The PDK used here is ASAP7 with modified .lib files: the timing, capacitance and power values were changed, while the .lef, .gds and wire RC files are unchanged. All results below are for the modified .lib, and differ from what the original PDK gives.

### config.mk
export PLATFORM = asap7
export DESIGN_NAME = audio_pwm_out_flat
export DESIGN_NICKNAME = d
export VERILOG_FILES = /design/src/rtl/audio_pwm_out_if.sv /design/src/rtl/audio_pwm_out.sv /design/src/flat_wrapper.sv
export SDC_FILE = /design/constraint.sdc
export NUM_CORES = 1
export LEC_CHECK = 0
export ABC_AREA = 1
export BC_NLDM_LIB_FILES = /design/modified/asap7sc7p5t_AO_RVT_FF_nldm_211120.lib /design/modified/asap7sc7p5t_INVBUF_RVT_FF_nldm_220122.lib /design/modified/asap7sc7p5t_OA_RVT_FF_nldm_211120.lib /design/modified/asap7sc7p5t_SIMPLE_RVT_FF_nldm_211120.lib /design/modified/asap7sc7p5t_SEQ_RVT_FF_nldm_220123.lib
export BUFFER_PORTS_ARGS = -buffer_cell BUFx4_ASAP7_75t_R
export CAP_MARGIN = 20
export CELL_PAD_IN_SITES_DETAIL_PLACEMENT = 0
export CELL_PAD_IN_SITES_GLOBAL_PLACEMENT = 2
export CORE_UTILIZATION = 43
export CORNER = BC
export CTS_CLUSTER_DIAMETER = 10
export CTS_CLUSTER_SIZE = 10
export DETAILED_ROUTE_END_ITERATION = 6
export PLACE_DENSITY = 0.95
export SLEW_MARGIN = 10
export SYNTH_ARGS = -nofsm -noshare
export SYNTH_HDL_FRONTEND = slang
export SYNTH_SLANG_ARGS = --single-unit
### constraint.sdc
# times in ps, capacitances in fF
create_clock -name clk50Mghz -period 810 [get_ports clk50Mghz]
set_clock_uncertainty 15 [all_clocks]
set_input_delay 162 -clock clk50Mghz [delete_from_list [all_inputs] [get_ports clk50Mghz]]
set_output_delay 162 -clock clk50Mghz [all_outputs]
set_load 0.5 [all_outputs]
### src/rtl/audio_pwm_out_if.sv
// audio_pwm_out_if: sample/control inputs and PWM/status outputs of the audio output stage.
interface audio_pwm_out_if #(parameter int SAMPLE_W = 4);
    logic [SAMPLE_W-1:0] sample_in;
    logic                sample_stb;
    logic                enable;
    logic [SAMPLE_W-1:0] volume;
    logic                clr_status;
    logic                pwm_out;
    logic                frame_start;
    logic                playing;
    logic                overrun;
    logic [7:0]          underrun_cnt;
    modport master (output sample_in, sample_stb, enable, volume, clr_status,
                    input  pwm_out, frame_start, playing, overrun, underrun_cnt);
    modport slave  (input  sample_in, sample_stb, enable, volume, clr_status,
                    output pwm_out, frame_start, playing, overrun, underrun_cnt);
endinterface

### src/rtl/audio_pwm_out.sv
// audio_pwm_out: sample buffer, click-free gain ramp and PWM generator for the board audio pin.
module audio_pwm_out #(
    parameter int SAMPLE_W    = 4,
    parameter int PWM_BITS    = 8,
    parameter int RAMP_FRAMES = 16
) (
    input logic              clk50Mghz,
    input logic              reset_n,
    audio_pwm_out_if.slave   bus
);
    localparam int TW = RAMP_FRAMES > 1 ? $clog2(RAMP_FRAMES) : 1;
    typedef enum logic [1:0] {MUTED, RAMP_UP, PLAY, RAMP_DOWN} state_t;
    state_t                  state, state_nxt;
    logic [SAMPLE_W-1:0]     gain, gain_nxt, pending, active, active_nxt;
    logic [TW-1:0]           timer, timer_nxt;
    logic [PWM_BITS-1:0]     cnt, cnt_nxt, duty, duty_nxt;
    logic [2*SAMPLE_W-1:0]   prod;
    logic                    full, bnd, step, inc;
    assign bnd        = &cnt;
    assign cnt_nxt    = cnt + 1'b1;
    assign step       = timer == TW'(RAMP_FRAMES - 1);
    assign inc        = bnd & ~full & ~bus.sample_stb;
    // a strobe landing on an empty buffer at the boundary bypasses pending
    assign active_nxt = !bnd ? active : full ? pending : bus.sample_stb ? bus.sample_in : active;
    assign prod       = {{SAMPLE_W{1'b0}}, active_nxt} * {{SAMPLE_W{1'b0}}, gain_nxt};
    assign duty_nxt   = bnd ? PWM_BITS'(prod) : duty;
    always_ff @(posedge clk50Mghz) begin
        if (!reset_n) begin
            state <= MUTED;
            gain  <= '0;
            timer <= '0;
        end else begin
            state <= state_nxt;
            gain  <= gain_nxt;
            timer <= timer_nxt;
        end
    end
    always_comb begin
        state_nxt = state;
        gain_nxt  = gain;
        if (bnd) begin
            case (state)
                MUTED: state_nxt = bus.enable ? RAMP_UP : MUTED;
                RAMP_UP:
                    if (!bus.enable) state_nxt = RAMP_DOWN;
                    else if (gain >= bus.volume) state_nxt = PLAY;
                    else if (step) begin
                        gain_nxt  = gain + 1'b1;
                        state_nxt = gain_nxt == bus.volume ? PLAY : RAMP_UP;
                    end
                PLAY:
                    if (!bus.enable) state_nxt = RAMP_DOWN;
                    else if (gain != bus.volume && step) gain_nxt = gain < bus.volume ? gain + 1'b1 : gain - 1'b1;
                RAMP_DOWN:
                    if (bus.enable) state_nxt = RAMP_UP;
                    else if (gain == '0) state_nxt = MUTED;
                    else if (step) begin
                        gain_nxt  = gain - 1'b1;
                        state_nxt = gain_nxt == '0 ? MUTED : RAMP_DOWN;
                    end
                default: state_nxt = MUTED;
            endcase
        end
        timer_nxt = !bnd ? timer
                  : (state_nxt != state || step || state == MUTED || (state == PLAY && gain == bus.volume)) ? '0
                  : timer + 1'b1;
    end
    always_comb bus.playing = state == PLAY;
    always_ff @(posedge clk50Mghz) begin
        if (!reset_n) begin
            cnt              <= '0;
            duty             <= '0;
            pending          <= '0;
            active           <= '0;
            full             <= 1'b0;
            bus.pwm_out      <= 1'b0;
            bus.frame_start  <= 1'b0;
            bus.overrun      <= 1'b0;
            bus.underrun_cnt <= '0;
        end else begin
            cnt              <= cnt_nxt;
            duty             <= duty_nxt;
            active           <= active_nxt;
            pending          <= bus.sample_stb ? bus.sample_in : pending;
            full             <= bnd ? full & bus.sample_stb : full | bus.sample_stb;
            bus.pwm_out      <= cnt_nxt < duty_nxt;
            bus.frame_start  <= bnd;
            bus.overrun      <= (bus.sample_stb & full & ~bnd) | (bus.overrun & ~bus.clr_status);
            bus.underrun_cnt <= inc ? (bus.clr_status ? 8'd1 : bus.underrun_cnt + {7'd0, ~&bus.underrun_cnt})
                              : bus.clr_status ? 8'd0 : bus.underrun_cnt;
        end
    end
endmodule
### src/flat_wrapper.sv
// flat-port wrapper written by rule: the top's interface ports become plain ports
module audio_pwm_out_flat 
#(
    parameter int SAMPLE_W    = 4,
    parameter int PWM_BITS    = 8,
    parameter int RAMP_FRAMES = 16
)
  (clk50Mghz, reset_n, bus_sample_in, bus_sample_stb, bus_enable, bus_volume, bus_clr_status, bus_pwm_out, bus_frame_start, bus_playing, bus_overrun, bus_underrun_cnt);
  audio_pwm_out_if #(.SAMPLE_W(SAMPLE_W)) bus_i ();
  input logic clk50Mghz;
  input logic reset_n;
  input wire logic [$bits(bus_i.sample_in)-1:0] bus_sample_in;
  input wire logic [$bits(bus_i.sample_stb)-1:0] bus_sample_stb;
  input wire logic [$bits(bus_i.enable)-1:0] bus_enable;
  input wire logic [$bits(bus_i.volume)-1:0] bus_volume;
  input wire logic [$bits(bus_i.clr_status)-1:0] bus_clr_status;
  output wire logic [$bits(bus_i.pwm_out)-1:0] bus_pwm_out;
  output wire logic [$bits(bus_i.frame_start)-1:0] bus_frame_start;
  output wire logic [$bits(bus_i.playing)-1:0] bus_playing;
  output wire logic [$bits(bus_i.overrun)-1:0] bus_overrun;
  output wire logic [$bits(bus_i.underrun_cnt)-1:0] bus_underrun_cnt;
  assign bus_i.sample_in = bus_sample_in;
  assign bus_i.sample_stb = bus_sample_stb;
  assign bus_i.enable = bus_enable;
  assign bus_i.volume = bus_volume;
  assign bus_i.clr_status = bus_clr_status;
  assign bus_pwm_out = bus_i.pwm_out;
  assign bus_frame_start = bus_i.frame_start;
  assign bus_playing = bus_i.playing;
  assign bus_overrun = bus_i.overrun;
  assign bus_underrun_cnt = bus_i.underrun_cnt;
  audio_pwm_out #(.SAMPLE_W(SAMPLE_W), .PWM_BITS(PWM_BITS), .RAMP_FRAMES(RAMP_FRAMES)) u_core (.clk50Mghz(clk50Mghz), .reset_n(reset_n), .bus(bus_i));
endmodule
### asap7_excerpts/config.mk
# Excerpt of asap7/config.mk
# A value set with ?= is a default, which the design's own settings replace.
export DONT_USE_CELLS          = *x1p*_ASAP7* *xp*_ASAP7*
export DONT_USE_CELLS          += SDF* ICG*
export PLACE_DENSITY ?= 0.60
export MIN_ROUTING_LAYER       ?= M2
export MIN_CLK_ROUTING_LAYER   ?= M4
export MAX_ROUTING_LAYER       ?= M7
### asap7_excerpts/tech.lef
# Excerpt of asap7/lef/asap7_tech_1x_201209.lef
LAYER M2
  TYPE ROUTING ;
  DIRECTION HORIZONTAL ;
  WIDTH 0.018 ;
  PITCH 0.045 0.036 ;
END M2
LAYER M3
  TYPE ROUTING ;
  DIRECTION VERTICAL ;
  PITCH 0.036 ;
  WIDTH 0.018 ;
END M3
LAYER M4
  TYPE ROUTING ;
  DIRECTION HORIZONTAL ;
  PITCH 0.048 ;
  WIDTH 0.024 ;
END M4
LAYER M5
  TYPE ROUTING ;
  DIRECTION VERTICAL ;
  PITCH 0.048 ;
  WIDTH 0.024 ;
END M5
LAYER M6
  TYPE ROUTING ;
  DIRECTION HORIZONTAL ;
  PITCH 0.064 ;
  WIDTH 0.032 ;
END M6
LAYER M7
  TYPE ROUTING ;
  DIRECTION VERTICAL ;
  PITCH 0.064 ;
  WIDTH 0.032 ;
  TYPE ROUTING ;
  DIRECTION VERTICAL ;
END M7
# Excerpt of asap7/lef/asap7sc7p5t_28_R_1x_220121a.lef
SITE asap7sc7p5t
  CLASS CORE ;
  SIZE 0.054 BY 0.270 ;
END asap7sc7p5t
### asap7_excerpts/setRC.tcl
# Excerpt of asap7/setRC.tcl
# kohm/um and fF/um, for estimates until the routed wires are extracted.
set_layer_rc -layer M2 -resistance 4.62311E-02 -capacitance 1.84542E-01
set_layer_rc -layer M3 -resistance 3.63251E-02 -capacitance 1.53955E-01
set_layer_rc -layer M4 -resistance 2.03083E-02 -capacitance 1.89434E-01
set_layer_rc -layer M5 -resistance 1.93005E-02 -capacitance 1.71593E-01
set_layer_rc -layer M6 -resistance 1.18619E-02 -capacitance 1.76146E-01
set_layer_rc -layer M7 -resistance 1.25311E-02 -capacitance 1.47030E-01
set_wire_rc -signal -resistance 3.23151E-02 -capacitance 1.73323E-01
set_wire_rc -clock -resistance 5.13971E-02 -capacitance 1.44549E-01
### asap7_excerpts/modified/cells.lib
/* modified .lib (not the original values) */
/* An excerpt, not the whole library; the values are the modified ones that the flow read. Cells:
   for some kinds of gate, the type with the most total area after synthesis (run 1). Some cells of
   the worst setup path after synthesis (run 1) are included. Delay tables are given for some arcs
   of that path, cut to the rows and columns near its slews and loads. Of an arc's conditions, only
   those that set its delay on the path are kept. The other tables are samples, cut to their first
   index points. Units and nominal conditions, the same in each file, are given once. Other cells,
   attributes and tables are omitted. */
/* /design/modified/asap7sc7p5t_AO_RVT_FF_nldm_211120.lib (modified) */
library (asap7sc7p5t_AO_RVT_FF_nldm_211120) {
  delay_model : table_lookup;
  capacitive_load_unit (1,ff);
  leakage_power_unit : "1pW";
  time_unit : "1ps";
  voltage_unit : "1V";
  input_threshold_pct_fall : 50;
  input_threshold_pct_rise : 50;
  nom_voltage : 0.77;
  output_threshold_pct_fall : 50;
  output_threshold_pct_rise : 50;
  slew_lower_threshold_pct_fall : 10;
  slew_lower_threshold_pct_rise : 10;
  slew_upper_threshold_pct_fall : 90;
  slew_upper_threshold_pct_rise : 90;
  lu_table_template (delay_template_7x7_x1) {
    variable_1 : input_net_transition;
    variable_2 : total_output_net_capacitance;
  }
  power_lut_template (power_template_7x7_x1) {
    variable_1 : input_transition_time;
    variable_2 : total_output_net_capacitance;
  }
  cell (AOI21x1_ASAP7_75t_R) {
    area : 0.11664;
    leakage_power () {
      value : 98.567;
    }
    pin (Y) {
      direction : output;
      function : "(!A1 * !B) + (!A2 * !B)";
      timing () {
        related_pin : "A2";
        timing_sense : negative_unate;
        timing_type : combinational;
        cell_rise (delay_template_7x7_x1) {
          index_1 ("10, 20");
          index_2 ("1.44, 2.88, 5.76, 11.52");
          values ( \
            "8.7435, 11.7759, 17.7683, 29.7826", \
            "10.4674, 13.7456, 19.7973, 31.794" \
          );
        }
      }
      internal_power () {
        related_pin : "B";
        when : "(!A1 * !A2)";
        rise_power (power_template_7x7_x1) {
          index_1 ("5, 10, 20");
          index_2 ("0.36, 0.72");
          values ( \
            "0.415744, 0.421865", \
            "0.408748, 0.412143", \
            "0.414181, 0.415396" \
          );
        }
      }
    }
    pin (A1) {
      direction : input;
      capacitance : 1.2026;
    }
    pin (A2) {
      direction : input;
      capacitance : 1.05708;
    }
    pin (B) {
      direction : input;
      capacitance : 1.20437;
    }
  }
}
/* /design/modified/asap7sc7p5t_INVBUF_RVT_FF_nldm_220122.lib (modified) */
library (asap7sc7p5t_INVBUF_RVT_FF_nldm_211120) {
  lu_table_template (delay_template_7x7_x1) {
    variable_1 : input_net_transition;
    variable_2 : total_output_net_capacitance;
  }
  cell (BUFx6f_ASAP7_75t_R) {
    area : 0.1458;
    leakage_power () {
      value : 195.697;
    }
    pin (Y) {
      direction : output;
      function : "A";
      timing () {
        related_pin : "A";
        timing_sense : positive_unate;
        timing_type : combinational;
        cell_rise (delay_template_7x7_x1) {
          index_1 ("5, 10");
          index_2 ("2.88, 5.76, 11.52");
          values ( \
            "8.2729, 9.52994, 11.7037", \
            "9.43885, 10.6895, 12.8444" \
          );
        }
      }
    }
    pin (A) {
      direction : input;
      capacitance : 1.39982;
    }
  }
  cell (INVx1_ASAP7_75t_R) {
    area : 0.04374;
    leakage_power () {
      value : 33.5947;
    }
    pin (Y) {
      direction : output;
      function : "!A";
      timing () {
        related_pin : "A";
        timing_sense : negative_unate;
        timing_type : combinational;
        cell_fall (delay_template_7x7_x1) {
          index_1 ("20, 40, 80");
          index_2 ("1.44, 2.88, 5.76");
          values ( \
            "7.62015, 10.7692, 15.9369", \
            "9.76253, 14.0207, 20.4374", \
            "12.3937, 18.0158, 26.7202" \
          );
        }
      }
    }
    pin (A) {
      direction : input;
      capacitance : 0.656367;
    }
  }
}
/* /design/modified/asap7sc7p5t_OA_RVT_FF_nldm_211120.lib (modified) */
library (asap7sc7p5t_OA_RVT_FF_nldm_211120) {
  lu_table_template (delay_template_7x7_x1) {
    variable_1 : input_net_transition;
    variable_2 : total_output_net_capacitance;
  }
  cell (OAI21x1_ASAP7_75t_R) {
    area : 0.11664;
    leakage_power () {
      value : 134.615;
    }
    pin (Y) {
      direction : output;
      function : "(!A1 * !A2) + (!B)";
      timing () {
        related_pin : "A2";
        timing_sense : negative_unate;
        timing_type : combinational;
        cell_rise (delay_template_7x7_x1) {
          index_1 ("5, 10, 20");
          index_2 ("1.44, 2.88, 5.76, 11.52");
          values ( \
            "7.41031, 10.2914, 16.0102, 27.3994", \
            "8.34717, 11.241, 16.9681, 28.3739", \
            "9.98228, 13.1109, 18.8661, 30.272" \
          );
        }
      }
    }
    pin (A1) {
      direction : input;
      capacitance : 1.32595;
    }
    pin (A2) {
      direction : input;
      capacitance : 1.15444;
    }
    pin (B) {
      direction : input;
      capacitance : 1.47541;
    }
  }
}
/* /design/modified/asap7sc7p5t_SIMPLE_RVT_FF_nldm_211120.lib (modified) */
library (asap7sc7p5t_SIMPLE_RVT_FF_nldm_250407) {
  lu_table_template (delay_template_7x7) {
    variable_1 : input_net_transition;
    variable_2 : total_output_net_capacitance;
  }
  power_lut_template (power_template_7x7) {
    variable_1 : input_transition_time;
    variable_2 : total_output_net_capacitance;
  }
  cell (AND2x2_ASAP7_75t_R) {
    area : 0.08748;
    cell_leakage_power : 88.6478;
    leakage_power () {
      value : 88.6478;
    }
    pin (Y) {
      direction : output;
      function : "(A * B)";
      timing () {
        related_pin : "A";
        timing_sense : positive_unate;
        timing_type : combinational;
        cell_fall (delay_template_7x7) {
          index_1 ("5, 10, 20");
          index_2 ("1.44, 2.88");
          values ( \
            "14.7889, 17.0451", \
            "16.4898, 18.7461", \
            "19.8157, 22.0731" \
          );
        }
      }
    }
    pin (A) {
      direction : input;
      capacitance : 0.74084;
    }
    pin (B) {
      direction : input;
      capacitance : 0.755884;
    }
  }
  cell (FAx1_ASAP7_75t_R) {
    area : 0.20412;
    cell_leakage_power : 196.331;
    leakage_power () {
      value : 196.331;
    }
    pin (CON) {
      direction : output;
      function : "(!A * !B) + (!A * !CI) + (!B * !CI)";
    }
    pin (SN) {
      direction : output;
      function : "(A * B * !CI) + (A * !B * CI) + (!A * B * CI) + (!A * !B * !CI)";
      timing () {
        related_pin : "CON";
        timing_sense : negative_unate;
        timing_type : combinational_fall;
        when : "(A * B * !CI)";
        cell_fall (delay_template_7x7) {
          index_1 ("20, 40, 80");
          index_2 ("0.72, 1.44");
          values ( \
            "7.25657, 9.22574", \
            "9.12681, 11.7706", \
            "11.364, 14.8721" \
          );
        }
      }
    }
    pin (A) {
      direction : input;
      capacitance : 2.77886;
    }
    pin (B) {
      direction : input;
      capacitance : 3.04909;
    }
    pin (CI) {
      direction : input;
      capacitance : 2.24575;
    }
  }
  cell (NAND2x1_ASAP7_75t_R) {
    area : 0.08748;
    cell_leakage_power : 102.232;
    leakage_power () {
      value : 102.232;
    }
    pin (Y) {
      direction : output;
      function : "(!A) + (!B)";
      timing () {
        related_pin : "B";
        timing_sense : negative_unate;
        timing_type : combinational;
        cell_rise (delay_template_7x7) {
          index_1 ("5, 10, 20");
          index_2 ("0.72, 1.44");
          values ( \
            "5.73124, 7.64712", \
            "7.17956, 9.12308", \
            "9.2425, 11.8128" \
          );
        }
      }
    }
    pin (A) {
      direction : input;
      capacitance : 1.26241;
    }
    pin (B) {
      direction : input;
      capacitance : 1.26424;
    }
  }
  cell (NOR2x1_ASAP7_75t_R) {
    area : 0.08748;
    cell_leakage_power : 39.9094;
    leakage_power () {
      value : 39.9094;
    }
    pin (Y) {
      direction : output;
      function : "(!A * !B)";
      timing () {
        related_pin : "A";
        timing_sense : negative_unate;
        timing_type : combinational;
        cell_fall (delay_template_7x7) {
          index_1 ("20, 40, 80");
          index_2 ("1.44, 2.88");
          values ( \
            "8.61485, 11.1434", \
            "11.1327, 14.4188", \
            "14.4697, 18.8082" \
          );
        }
      }
      internal_power () {
        related_pin : "B";
        rise_power (power_template_7x7) {
          index_1 ("5, 10, 20");
          index_2 ("0.72, 1.44");
          values ( \
            "0.70516, 0.721456", \
            "0.687042, 0.700556", \
            "0.68384, 0.690697" \
          );
        }
      }
    }
    pin (A) {
      direction : input;
      capacitance : 1.22017;
    }
    pin (B) {
      direction : input;
      capacitance : 1.23669;
    }
  }
  cell (OR2x2_ASAP7_75t_R) {
    area : 0.08748;
    cell_leakage_power : 143.111;
    leakage_power () {
      value : 143.111;
    }
    pin (Y) {
      direction : output;
      function : "(A) + (B)";
    }
    pin (A) {
      direction : input;
      capacitance : 0.763578;
    }
    pin (B) {
      direction : input;
      capacitance : 0.760816;
    }
  }
  cell (OR3x1_ASAP7_75t_R) {
    area : 0.08748;
    pin (Y) {
      direction : output;
      function : "(A) + (B) + (C)";
      timing () {
        related_pin : "C";
        timing_sense : positive_unate;
        timing_type : combinational;
        cell_fall (delay_template_7x7) {
          index_1 ("5, 10");
          index_2 ("0.72, 1.44");
          values ( \
            "11.2564, 12.7197", \
            "11.7605, 13.2232" \
          );
        }
      }
    }
    pin (A) {
      direction : input;
      capacitance : 0.869414;
    }
    pin (B) {
      direction : input;
      capacitance : 0.815539;
    }
    pin (C) {
      direction : input;
      capacitance : 0.859536;
    }
  }
  cell (XOR2x2_ASAP7_75t_R) {
    area : 0.16038;
    cell_leakage_power : 197.15;
    leakage_power () {
      value : 197.15;
    }
    pin (Y) {
      direction : output;
      function : "(A * !B) + (!A * B)";
      timing () {
        related_pin : "B";
        timing_sense : non_unate;
        timing_type : combinational;
        cell_rise (delay_template_7x7) {
          index_1 ("20, 40");
          index_2 ("1.44, 2.88");
          values ( \
            "24.0995, 26.3293", \
            "27.8639, 30.0839" \
          );
        }
      }
    }
    pin (A) {
      direction : input;
      capacitance : 1.1452;
    }
    pin (B) {
      direction : input;
      capacitance : 1.244;
    }
  }
}
/* /design/modified/asap7sc7p5t_SEQ_RVT_FF_nldm_220123.lib (modified) */
library (asap7sc7p5t_SEQ_RVT_FF_nldm_220123) {
  lu_table_template (delay_template_7x7) {
    variable_1 : input_net_transition;
    variable_2 : total_output_net_capacitance;
  }
  power_lut_template (passive_power_template_7x1) {
    variable_1 : input_transition_time;
  }
  cell (DFFHQNx1_ASAP7_75t_R) {
    area : 0.2916;
    leakage_power () {
      value : 229.061;
    }
    pin (QN) {
      direction : output;
      function : "IQN";
      timing () {
        related_pin : "CLK";
        timing_sense : non_unate;
        timing_type : rising_edge;
        cell_rise (delay_template_7x7) {
          index_1 ("5, 10");
          index_2 ("0.72, 1.44, 2.88");
          values ( \
            "19.9154, 21.8809, 25.0944", \
            "20.8434, 22.7854, 26.0026" \
          );
        }
      }
    }
    pin (CLK) {
      direction : input;
      capacitance : 0.54289;
      internal_power () {
        when : "(!D * !QN)";
        fall_power (passive_power_template_7x1) {
          index_1 ("5, 10");
          values ( \
            "0.854027, 0.847134" \
          );
        }
      }
    }
    pin (D) {
      direction : input;
      capacitance : 0.646204;
    }
    ff (IQN,IQNN) {
      clocked_on : "CLK";
      next_state : "!D";
    }
  }
}
Results with the modified .lib:
* Yosys cells after proc, flatten, opt, wreduce, memory -nomap -nowiden *
Index checks and enable logic that the tools add are counted.
W data, S select, Z words.

word-level totals
  flip-flop bits (word level) = 46
  bits in latches = 0
  bits in writable memories = 0
  memory bits (read-only) = 0
  bits of input ports = 13
  memories kept = 0

operators by class
  add/subtract/negate cells = 5
  multiply operators = 1
  divide/modulo/power cells = 0
  magnitude comparators = 3
  equality and inequality tests = 8
  shift-type cells = 0
  mux-type cells = 32
  bitwise operators = 11
  reduce and logical (&&, ||, !) cells = 12

operators with widths
  kind                   number
  $mux W4                14
  $mux W8                4
  $mux W2                10
  $reduce_and A8 Y1      2
  $pmux W4 S3            1
  $add A4 B1 Y4 const B  2
  $add A8 B1 Y8          1
  $add A8 B1 Y8 const B  1
  $eq A4 B4 Y1           2
  $logic_not A4 Y1       2
  $lt A8 B8 Y1           1
  $mul A4 B4 Y8          1
  $pmux W2 S4            1
  $and A1 B1 Y1          5
  $eq A2 B2 Y1 const B   2
  $eq A4 B4 Y1 const B   1
  $ge A4 B4 Y1           1
  $lt A4 B4 Y1           1
  $ne A4 B4 Y1           1
  $not A1 Y1             4
  $sub A4 B1 Y4 const B  1
  $logic_or A1 B1 Y1     3
  $eq A2 B1 Y1 const B   1
  $logic_and A1 B1 Y1    2
  other kinds (6)        8

* Depth between registers and ports, before layout *
Gate-level depths: netlist (run 1).

  depth in word-level cells = 13
  gate-level depth with buffers = 25
  depth with buffers taken out = 24

* Worst setup path before layout (run 1) *
OpenSTA, ideal clock, no wires.

  path type = input-to-reg
  start = in bus_volume[3]
  end = reg, netlist name u_core.bus.pwm_out
  data arrival time = 459.1 ps
  required time = 786.0 ps
  slack = 326.9 ps
  stages = 18
  cell sequence = XNOR2x1 > NOR2x1 > AOI21x1 > AOI21x1 > NAND2x1 > AOI21x1 > OAI21x1 > XOR2x2 > XOR2x2 > FAx1 > INVx1 > FAx1 > AO21x1 > AND2x2 > AOI21x1 > AOI21x1 > OR3x1 > AOI21x1

on the way
  longest elaborated chain between the ends = 9
  elaborated cells between the ends (all ways) = 14

ends and longest elaborated chain
  element                                         RTL line             source
  start: declaration                              flat_wrapper.sv:15   input wire logic [$bits(bus_i.volume)-1:0] bus_volume;
  $lt A4 B4 Y1 or $ne A4 B4 Y1 (tied branches)    audio_pwm_out.sv:53  else if (gain != bus.volume && step) gain_nxt = gain < bus.volume ? gain + 1'b1 : gain - 1'b1;
  $mux W4 or $logic_and A1 B1 Y1 (tied branches)  audio_pwm_out.sv:53
  $mux W4                                         audio_pwm_out.sv:53
  $mux W4                                         audio_pwm_out.sv:52  if (!bus.enable) state_nxt = RAMP_DOWN;
  $pmux W4 S3 (*)                                 audio_pwm_out.sv:42  case (state)
  $mux W4 (*)                                     audio_pwm_out.sv:41  if (bnd) begin
  $mul A4 B4 Y8 (*)                               audio_pwm_out.sv:25  assign prod = {{SAMPLE_W{1'b0}}, active_nxt} * {{SAMPLE_W{1'b0}}, gain_nxt};
  $mux W8 (*)                                     audio_pwm_out.sv:26  assign duty_nxt = bnd ? PWM_BITS'(prod) : duty;
  $lt A8 B8 Y1 (*)                                audio_pwm_out.sv:86  bus.pwm_out <= cnt_nxt < duty_nxt;

Every way passes the cells marked *; elsewhere a longest branch is shown, timed or not.
A chain may end at the register's enable or synchronous reset.

* Worst setup path in the final report (run 1) *
  start = in bus_volume[3]
  end = reg, netlist name u_core.bus.pwm_out

on the way
  longest elaborated chain between the ends = 9
  elaborated cells between the ends (all ways) = 14

ends and longest elaborated chain
  element                                         RTL line
  $lt A4 B4 Y1 or $ne A4 B4 Y1 (tied branches)    audio_pwm_out.sv:53
  $mux W4 or $logic_and A1 B1 Y1 (tied branches)  audio_pwm_out.sv:53
  $mux W4                                         audio_pwm_out.sv:53
  $mux W4                                         audio_pwm_out.sv:52
  $pmux W4 S3 (*)                                 audio_pwm_out.sv:42
  $mux W4 (*)                                     audio_pwm_out.sv:41
  $mul A4 B4 Y8 (*)                               audio_pwm_out.sv:25
  $mux W8 (*)                                     audio_pwm_out.sv:26
  $lt A8 B8 Y1 (*)                                audio_pwm_out.sv:86

Marked as above.

* Cells and area after synthesis (run 1), for the excerpt's cell types *
cells by type
  cell type                      number  area of all instances (um^2)
  DFFHQNx1                       46      13.414
  NOR2x1                         91      7.961
  AOI21x1                        38      4.432
  OAI21x1                        30      3.499
  INVx1                          61      2.668
  NAND2x1                        25      2.187
  XOR2x2                         12      1.925
  AND2x2                         13      1.137
  OR2x2                          12      1.050
  FAx1                           3       0.612
  BUFx6f                         4       0.583
  OR3x1                          6       0.525
  types not in the excerpt (29)  146     16.636
  total                          487     56.629

* Cell delays on the worst setup path before layout (run 1) *
OpenSTA, ideal clock, no wires.

start of the path
  path type = input-to-reg
  arrival at the input port = 162.0 ps

arc by arc
  cell type  arc        edges         slew at the input (ps)  load capacitance (fF)  cell delay (ps)
  XNOR2x1    B to Y     rise to rise  0.0                     2.98                   14.8
  NOR2x1     A to Y     rise to fall  21.2                    2.85                   11.3
  AOI21x1    A2 to Y    fall to rise  13.7                    5.14                   17.2
  AOI21x1    A1 to Y    rise to fall  28.8                    3.16                   14.4
  NAND2x1    B to Y     fall to rise  18.9                    1.06                   10.2
  AOI21x1    A2 to Y    rise to fall  11.8                    3.64                   10.9
  OAI21x1    A2 to Y    fall to rise  17.2                    4.20                   15.2
  XOR2x2     B to Y     rise to rise  24.3                    1.06                   24.3
  XOR2x2     A to Y     rise to rise  6.9                     2.24                   21.7
  FAx1       CI to CON  rise to fall  9.7                     6.01                   22.6
  FAx1       CON to SN  fall to rise  42.2                    2.63                   18.1
  INVx1      A to Y     rise to fall  37.7                    3.05                   14.0
  FAx1       B to CON   fall to rise  17.4                    4.39                   24.9
  FAx1       CON to SN  rise to fall  42.8                    0.59                   8.8
  AO21x1     A1 to Y    fall to fall  12.4                    3.20                   19.0
  AND2x2     A to Y     fall to fall  15.5                    1.20                   18.0
  AOI21x1    B to Y     fall to rise  6.8                     1.06                   7.4
  AOI21x1    A2 to Y    rise to fall  9.9                     0.86                   5.9
  OR3x1      C to Y     fall to fall  7.9                     1.20                   12.5
  AOI21x1    A1 to Y    fall to rise  6.2                     0.65                   5.8

end of the path
  data arrival time = 459.1 ps
  required time = 786.0 ps
  slack = 326.9 ps

Results with the modified .lib:
==> summary.txt, run 1 <==
STA
  – Peak Freq: 2107 MHz
  – Tmin final: 474.5 ps
  – Worst slew pin tran: 122.8 ps
  – Max Transition Viols Final: 0
  – # setup viols final: 0
  – Setup tns final: 0 ps
  – Final Hold Fails: 0
  – Relative slew slack: 61.63%
  – RSZ-0062 raised after global routing: false
  – Final period utilization: 58.58%

Floorplan
  – Core area: 129.8 sq um
  – Die Y: 13.48 um
  – Cell Rows: 42
  – Die Wd: 13.48 um
  – Ports: 25
  – Total Die Area: 181.6 sq um
  – Initial Util: 43.62%

Detailed routing
  – Final antenna-violating net count: 0
  – Iter 0 DRT Violations: 47
  – Vias post-DR: 3732
  – DRT Wirelength: 960 um
  – Drt drc: 0
  – Routed len/inst: 1.627 um
  – Vias per cell: 6.325
  – Drt first pass iters: 3

Clock tree
  – CTS Buf Count: 5
  – Post_cts resized: 0
  – H-Tree Level Count: 2
  – Clock latency on the worst-skew pair: 33 ps
  – Clock root buffer: BUFx4
  – CTS tree: built
  – Max clock buf depth: 2
  – Postcts setup bufs: 0
  – Hold Buf Count CTS: 0
  – CTS Sinks: 46
  – Clock Pin Slew Worst Setup and Hold Paths: 17 ps

Pwr
  – Clock share of power: 35.9%
  – Final Power: 185.8 uW
  – Static Leak: 48.02 nW
  – Pint: 141.6 uW
  – Psw: 44.17 uW
  – Combinational Power Share: 8.9%
  – PwrDens: 3016 mW/mm^2
  – Switch share: 23.77%
  – Peak VDD IR: 883.1 uV
  – Sequential share of power: 55.2%

Hold path
  – Hold crit path type: flip-flop to flip-flop
  – Hold path cells: 1

Global routing
  – Total gr overflow: 0
  – Vias in the first global route: 3731
  – GRT Util Overall: 6.853%
  – First-pass GRT wire length: 1643 um
  – Largest net degree at the start of global routing: 28

Synth
  – Area contributors post-synth: DFFHQNx1 24%, NOR2x1 14%, AOI21x1 7.8%
  – Yosys top cell area share: 23.69%
  – Synthesized area: 56.63 sq um
  – Post-synthesis sequential area ratio: 23.69%
  – Warnings, synthesis: 1
  – Main flop type after synthesis: DFFHQNx1
  – Mapped Cells: 487
  – Mean Syn Cell Area: 0.1163 sq um
  – Fraction of registers with async set/reset: 0%
  – Area leader, netlist: DFFHQNx1
  – Most frequent cell after synthesis: NOR2x1
  – Unique masters post-synth: 41
  – Synthesized net count: 503
  – Top cells by count, synth: 91 x NOR2x1, 61 x INVx1, 46 x DFFHQNx1, 38 x AOI21x1, 30 x OAI21x1
  – Synth Register Bits: 46

Finish
  – ANT cells: 0
  – Layout cell share with drive strength beyond 1: 26.68%
  – Nets: 521
  – Area delta synth->final: 8.805%
  – Post-route cell area: 61.62 sq um
  – Fin util: 47.46%

Critical path
  – R2R setup slack: 407 ps
  – CP Max Fanout: 6
  – CP endpoint kind: flip-flop
  – CP Data Required Time: 823 ps
  – Critical path class: input pin to flip-flop
  – CP Data Arrival Time: 487 ps
  – CP startpoint kind: input pin
  – FF-to-FF path depth: 18

Placement
  – GP Congestion: 0.5316
  – Cell Area, Placed: 60.03 sq um
  – Number of port buffers: 24
  – Post-DP HPWL: 776.1 um

Flow run
  – Max-Cap Viols: 0

Status
  – Outcome: finished clean
==> critical path, cell delays in order <==
cell and delay [ps]:
BUFx4 13, XNOR2x1 16, OR2x2 12, OAI21x1 20
NOR3x1 15, NAND2x1 10, AOI21x1 14, OAI21x1 13
XOR2x2 23, XOR2x2 22, FAx1 42, INVx1 14
FAx1 35, AO21x1 19, AND2x2 19, AOI21x1 8
AOI21x1 6, OR3x1 13, AOI21x1 6
==> kinds of logic after synthesis <==
kind of cell | synth area share (%)
buffers and inverters | 8.986
DFF | 23.69
adders and majority gates | 2.008
AOI/OAI and AO/OA | 24.43
and+or+nand+nor | 34.81
xor gates and xnor gates | 6.076
==> worst paths after layout <==
kind | startpoint | to
setup / recovery | bus_volume[3] | u_core.bus.pwm_out
hold reg to reg | u_core.timer[3] | u_core.timer[3]
setup reg to reg | u_core.cnt[1] | u_core.bus.pwm_out
hold / removal | u_core.timer[3] | u_core.timer[3]
==> placed cells by master (no fill, tap or decap), types with 12 or more instances in the layout <==
master    count
NOR2x1       91
INVx1        61
DFFHQNx1     46
AOI21x1      38
OAI21x1      30
BUFx4        29
AO21x1       26
NAND2x1      25
OA21x2       17
NOR2x2       16
NOR3x1       13
AND2x2       13
OR2x2        12
XOR2x2       12
==> power by group through the flow <==
stage | Sequential [mW] | Combinational, mW | Clock (mW)
after floorplan | 0.106 | 0.0124 | 0
after global placement | 0.106 | 0.0160 | 0
after detailed placement | 0.106 | 0.0161 | 0
after CTS | 0.103 | 0.0161 | 0.0673
after global routing | 0.103 | 0.0173 | 0.0698
final | 0.103 | 0.0165 | 0.0667
==> state kept, by name, indices dropped and copies added, names as in the netlist <==
register                 cells
u_core.bus.frame_start       1
u_core.duty                  8
u_core.state                 2
u_core.bus.overrun           1
u_core.cnt                   8
u_core.bus.underrun_cnt      8
u_core.full                  1
u_core.pending               4
u_core.timer                 4
u_core.gain                  4
u_core.bus.pwm_out           1
u_core.active                4
==> metal layers <==
layer | up-vias | wire, um | global-route usage, %
M7 | - | 0 | 0
M5 | 0 | 16 | 1.477
M6 | 0 | 0 | 0
M2 | 2030 | 416 | 15.47
M1 | 1593 | - | -
M4 | 16 | 54 | 1.943
M3 | 93 | 473 | 14.33
==> cell type report <==
class / count / area (sq um)
timing repair buffer: 25 / 2.712
fill: 710 / 68.21
multi-input combinational: 352 / 38.13
sequential: 46 / 13.41
clock buffer: 7 / 0.9769
tap: 84 / 2.449
inverter: 75 / 3.587
clock inverter: 1 / 0.3499
==> metrics by stage <==
step | setup WS, ps | cells | hold WS [ps]
6_report | 335.5 | 590 | 7.347
5_1_grt | 324.0 | 590 | 7.692
4_1_cts | 334.9 | 589 | 7.343
3_5_place_dp | 297.1 | 581 | 7.277
3_3_place_gp | 302.4 | 581 | 6.905
2_1_floorplan | 326.9 | 487 | 6.271
Power figures use the tool's default switching activity.
==> inputs of run 2 (changes only) <==
CORE_UTILIZATION = 40   (was 43)
PLACE_DENSITY = 0.9   (was 0.95)
clock period = 490 ps   (was 810 ps; I/O delays follow)
Results with the modified .lib:
==> run 2 against run 1 <==
Compared with the run above:
- via count increased by 1.9%
- largest power group unchanged
- routed wire length rose by 3.8%
- count of clock-buffer cells in the layout unchanged
- sequential power rose by 65%
- worst hold slack lost 0.31 ps
- cell area decreased by 0.43%
==> summary.txt, run 2 (synthesis results as in run 1) <==
Status
  – Outcome: finished clean (unchanged)

Clock tree
  – CTS Sinks: 46 (unchanged)
  – CTS Buf Count: 5 (unchanged)
  – Post_cts resized: 0 (unchanged)
  – Hold Buf Count CTS: 0 (unchanged)
  – Postcts setup bufs: 0 (unchanged)
  – Clock root buffer: BUFx4 (unchanged)
  – H-Tree Level Count: 2 (unchanged)
  – Clock latency on the worst-skew pair: 33 ps (about the same)
  – Max clock buf depth: 2 (unchanged)
  – Clock Pin Slew Worst Setup and Hold Paths: 17 ps (about the same)
  – CTS tree: built (unchanged)

Global routing
  – Vias in the first global route: 3784 (was 3731)
  – GRT Util Overall: 6.651% (was 6.853%)
  – Largest net degree at the start of global routing: 26 (was 28)
  – Total gr overflow: 0 (unchanged)
  – First-pass GRT wire length: 1700 um (was 1643 um)

Critical path
  – Worst-path cell chain: BUFx4 -> XNOR2x1 -> OR2x2 -> OAI21x1 -> NOR3x1 -> NAND2x1 -> AOI21x1 -> OAI21x1 -> XOR2x2 -> XOR2x2 -> FAx1 -> INVx1 -> FAx1 -> AO21x1 -> AND2x2 -> AOI21x1 -> AOI21x1 -> OR3x1 -> AOI21x1 (unchanged)
  – CP Data Arrival Time: 425 ps (was 487 ps)
  – CP Max Fanout: 6 (unchanged)
  – CP startpoint kind: input pin (unchanged)
  – CP Data Required Time: 502 ps (was 823 ps)
  – Top cell by count, worst path: AOI21x1 (unchanged)
  – Critical path class: input pin to flip-flop (unchanged)
  – Slowest-stage cell, CP: FAx1 (unchanged)
  – CP endpoint kind: flip-flop (unchanged)
  – Delay of the slowest critical-path stage: 43 ps (was 42 ps)

Placement
  – GP Congestion: 0.5428 (was 0.5316)
  – Post-DP HPWL: 814.1 um (was 776.1 um)
  – Number of port buffers: 24 (unchanged)

Detailed routing
  – Final antenna-violating net count: 0 (unchanged)
  – Routed len/inst: 1.680 um (was 1.627 um)
  – Drt first pass iters: 3 (unchanged)
  – Iter 0 DRT Violations: 41 (was 47)
  – Vias post-DR: 3804 (was 3732)
  – Vias per cell: 6.415 (was 6.325)
  – Drt drc: 0 (unchanged)
  – DRT Wirelength: 996 um (was 960 um)

Finish
  – Fin util: 44.69% (was 47.46%)
  – Most frequent cells in the layout: 91 x NOR2x1, 61 x INVx1, 46 x DFFHQNx1, 38 x AOI21x1, 30 x OAI21x1 (unchanged)
  – Nets: 522 (was 521)
  – ANT cells: 0 (unchanged)
  – Most common cell after layout, fill and taps aside: NOR2x1 (unchanged)
  – Top Registers: u_core.bus.underrun_cnt (8), u_core.cnt (8), u_core.duty (8) (unchanged)
  – Layout cell share with drive strength beyond 1: 26.82% (was 26.68%)
  – Area delta synth->final: 8.341% (was 8.805%)

Floorplan
  – Die Y: 13.90 um (was 13.48 um)
  – Cell Rows: 43 (was 42)
  – Die Wd: 13.90 um (was 13.48 um)
  – Total Die Area: 193.2 sq um (was 181.6 sq um)
  – Ports: 25 (unchanged)
  – Core area: 137.3 sq um (was 129.8 sq um)
  – Initial Util: 41.24% (was 43.62%)

Flow run
  – Max-Cap Viols: 0 (unchanged)

STA
  – Setup tns final: 0 ps (unchanged)
  – RSZ-0062 raised after global routing: false (unchanged)
  – Final Hold Fails: 0 (unchanged)
  – Max Transition Viols Final: 0 (unchanged)
  – Tmin final: 413.0 ps
  – Final period utilization: 84.28%
  – Worst slew pin tran: 93.73 ps (was 122.8 ps)
  – Relative slew slack: 70.71% (was 61.63%)
  – Peak Freq: 2421 MHz
  – # setup viols final: 0 (unchanged)

Pwr
  – Static Leak: 47.96 nW (was 48.02 nW)
  – PwrDens: 4765 mW/mm^2 (was 3016 mW/mm^2)
  – Peak VDD IR: 1544 uV (was 883.1 uV)

Hold path
  – Hold crit path type: flip-flop to flip-flop (unchanged)
run 2: area by class of cell:
class | instances | area, sq um
sequential | 46 | 13.41
multi-input combinational | 352 | 38.13
tap | 86 | 2.508
timing repair buffer | 26 | 2.799
clock buffer | 7 | 0.8165
inverter | 75 | 3.587
clock inverter | 1 | 0.1021
fill | 761 | 75.95
run 2: metrics by stage:
stage	worst slack (ps)	std cells	hold WS, ps	total power, mW	area, sq um
2_1_floorplan	70.90	487	6.271	0.1959	56.63
3_3_place_gp	46.20	584	6.899	0.2021	60.17
3_5_place_dp	40.14	584	7.030	0.2024	60.17
4_1_cts	77.59	592	7.126	0.2944	61.09
5_1_grt	65.98	593	7.707	0.2997	61.35
6_report	77.03	593	7.038	0.2923	61.35
run 2: routing by layer:
metal,wire length [um],global-route usage [%],vias to the layer above
M1,-,-,1595
M2,432,15.35,2090
M3,494,13.63,102
M4,52,1.970,17
M5,16,1.284,0
M6,0,0,0
M7,0,0,-
run 2: worst paths after layout:
kind | startpoint | to | slack (ps) | cells past startpoint
worst max-delay path | bus_volume[3] | u_core.bus.pwm_out | 77 | 19
worst min-delay path | u_core.timer[3] | u_core.timer[3] | 7 | 1
worst max register to register | u_core.gain[1] | u_core.bus.pwm_out | 110 | 20
worst min register to register | u_core.timer[3] | u_core.timer[3] | 7 | 1
run 2: worst max-delay path, delay by kind of cell:
| family | cells | cell delay [ps] |
|---|---|---|
| xor+xnor | 3 | 62 |
| simple gates | 5 | 69 |
| buf+inv | 2 | 27 |
| compound gates | 7 | 87 |
| fa+ha+maj | 2 | 78 |
run 2: where the power goes:
group	switching [mW]	internal [mW]
logic	0.0157	0.0116
registers	0.00209	0.168
clock network	0.0524	0.0429
==> inputs of run 3 (changes only) <==
clock period = 422 ps   (was 490 ps; I/O delays follow)
Results with the modified .lib:
==> run 3 against run 2 <==
Compared with the run above:
- cell count increased by 0.84%
- clock power is 16% higher
- cell area is 0.43% higher
- register-to-register slack got worse by 49 ps
- non-clock buffer count is 5 higher
- die area unchanged
- via count increased by 0.66%
- first-iteration DRC count grew 7.3%
- routed wire length shrank 1.4%
- critical path type unchanged
- largest cell class unchanged
- largest power group unchanged
==> summary.txt, run 3 (synthesis results as in run 1) <==
Status
  – Outcome: finished clean (unchanged)

Critical path
  – CP Data Required Time: 435 ps (was 502 ps)
  – Reg2reg end: u_core.bus.pwm_out (unchanged)
  – R2R setup slack: 61 ps (was 110 ps)
  – Critical path class: input pin to flip-flop (unchanged)
  – Worst R2R Start: u_core.cnt[1] (was u_core.gain[1])
  – CP startpoint kind: input pin (unchanged)
  – CP endpoint kind: flip-flop (unchanged)
  – CP Max Fanout: 4 (was 6)
  – FF-to-FF path depth: 17 (was 20)
  – CP Data Arrival Time: 386 ps (was 425 ps)

STA
  – Worst slew pin tran: 86.34 ps (was 93.73 ps)
  – Setup tns final: 0 ps (unchanged)
  – Fin Hold WS: 7.003 ps (was 7.038 ps)
  – Final period utilization: 88.33%
  – RSZ-0062 raised after global routing: false (unchanged)
  – PnR worst setup slack: 49.24 ps (was 77.03 ps)
  – Max Transition Viols Final: 0 (unchanged)
  – Peak Freq: 2683 MHz
  – Final Hold Fails: 0 (unchanged)
  – Relative slew slack: 73.02% (was 70.71%)
  – Tmin final: 372.8 ps
  – # setup viols final: 0 (unchanged)

Placement
  – Post-DP HPWL: 789.4 um (was 814.1 um)
  – GP Congestion: 0.5343 (was 0.5428)
  – Dpl ws: 12.00 ps (was 40.14 ps)
  – Number of port buffers: 24 (unchanged)
  – Cells after DPL: 590 (was 584)

Clock tree
  – Post_cts resized: 0 (unchanged)
  – Clock Pin Slew Worst Setup and Hold Paths: 16 ps (was 17 ps)
  – Max clock buf depth: 2 (unchanged)
  – Hold Buf Count CTS: 0 (unchanged)
  – CTS Buf Count: 5 (unchanged)
  – CTS tree: built (unchanged)
  – Postcts setup bufs: 0 (unchanged)
  – H-Tree Level Count: 2 (unchanged)
  – Clock root buffer: BUFx4 (unchanged)
  – CTS Sinks: 46 (unchanged)
  – Clock latency on the worst-skew pair: 33 ps (about the same)

Global routing
  – Largest net degree at the start of global routing: 25 (was 26)
  – First-pass GRT wire length: 1659 um (was 1700 um)
  – GRT Util Overall: 6.530% (was 6.651%)
  – Vias in the first global route: 3635 (was 3784)
  – Total gr overflow: 0 (unchanged)

Floorplan
  – Initial Util: 41.24% (unchanged)
  – Total Die Area: 193.2 sq um (unchanged)
  – Cell Rows: 43 (unchanged)
  – Die Y: 13.90 um (unchanged)
  – Core area: 137.3 sq um (unchanged)
  – Die Wd: 13.90 um (unchanged)
  – Ports: 25 (unchanged)

Detailed routing
  – Drt drc: 0 (unchanged)
  – Vias per cell: 6.403 (was 6.415)
  – Final antenna-violating net count: 0 (unchanged)
  – Drt first pass iters: 3 (unchanged)
  – DRT Wirelength: 982 um (was 996 um)
  – Routed len/inst: 1.642 um (was 1.680 um)
  – Iter 0 DRT Violations: 44 (was 41)
  – Vias post-DR: 3829 (was 3804)

Finish
  – Fin util: 44.88% (was 44.69%)
  – Area delta synth->final: 8.805% (was 8.341%)
  – Layout cell share with drive strength beyond 1: 27.54% (was 26.82%)
  – ANT cells: 0 (unchanged)
  – Final non-filler cell total: 598 (was 593)
  – Nets: 527 (was 522)
  – Most frequent cells in the layout: 91 x NOR2x1, 61 x INVx1, 46 x DFFHQNx1, 38 x AOI21x1, 30 x OAI21x1 (unchanged)
  – Most common cell after layout, fill and taps aside: NOR2x1 (unchanged)
  – Top Registers: u_core.bus.underrun_cnt (8), u_core.cnt (8), u_core.duty (8) (unchanged)

Hold path
  – Hold path cells: 1 (unchanged)
  – Hold Path End: u_core.timer[3] (unchanged)
  – Worst hold start: u_core.timer[3] (unchanged)
  – Hold crit path type: flip-flop to flip-flop (unchanged)

Pwr
  – Static Leak: 48.31 nW (was 47.96 nW)
  – Peak VDD IR: 2066 uV (was 1544 uV)
  – PwrDens: 5508 mW/mm^2 (was 4765 mW/mm^2)

Flow run
  – Max-Cap Viols: 0 (unchanged)
[run 3: cell count changes in the layout (fill, tap and decap cells not counted), sizes merged]
| cell | previous run | this run |
|---|---|---|
| BUF | 33 | 38 |
[run 3: worst max path at each step]
stage	start	end	slack [ps]
CTS	bus_volume[3]	u_core.bus.pwm_out	50
floorplan	bus_volume[3]	u_core.bus.pwm_out	17
global route	bus_volume[3]	u_core.bus.pwm_out	36
detailed placement	bus_volume[3]	u_core.bus.pwm_out	12
global placement	bus_volume[3]	u_core.bus.pwm_out	16
finish	bus_volume[3]	u_core.bus.pwm_out	49
[run 3: layer usage]
layer  routed length, um  vias to the layer above  GRT usage, %
M4                    47                       21         1.785
M7                     0                        -             0
M6                     0                        0             0
M3                   476                      108         12.58
M5                    18                        0         1.627
M2                   440                     2096         15.84
M1                     -                     1604             -
[run 3: layout make-up]
class,instances,area [sq um]
Fill cell,714,75.68
Inverter,75,3.587
Clock inverter,1,0.1021
Tap cell,86,2.508
Multi-Input combinational cell,352,38.13
Sequential cell,46,13.41
Timing Repair Buffer,31,3.062
Clock buffer,7,0.8165
[run 3: power by group]
part / internal (mW) / leakage, nW / total [mW] / switching (mW)
combinational: 0.0130 / 36.3 / 0.0312 / 0.0182
clock: 0.0498 / 0.573 / 0.111 / 0.0615
sequential: 0.195 / 11.5 / 0.197 / 0.00237
total: 0.257 / 48.3 / 0.339 / 0.0820
[run 3: metrics by stage]
step	area, sq um	power (mW)
final	61.62	0.3394
after global routing	61.62	0.3474
after CTS	61.62	0.3418
after detailed placement	60.70	0.2351
after global placement	60.70	0.2349
after floorplan	56.63	0.2274
[run 3: worst max-delay path, cell delays in order]
cell and delay, ps:
BUFx4 12, XNOR2x1 16, NOR2x1 12, AOI21x1 18, AOI21x1 15, NOR2x1 7, AOI21x1 15, OAI21x1 15
XOR2x2 23, XOR2x2 22, FAx1 24, INVx1 12, FAx1 35, AO21x1 20, AND2x2 19, AOI21x1 8
AOI21x1 6, OR3x1 13, AOI21x1 6
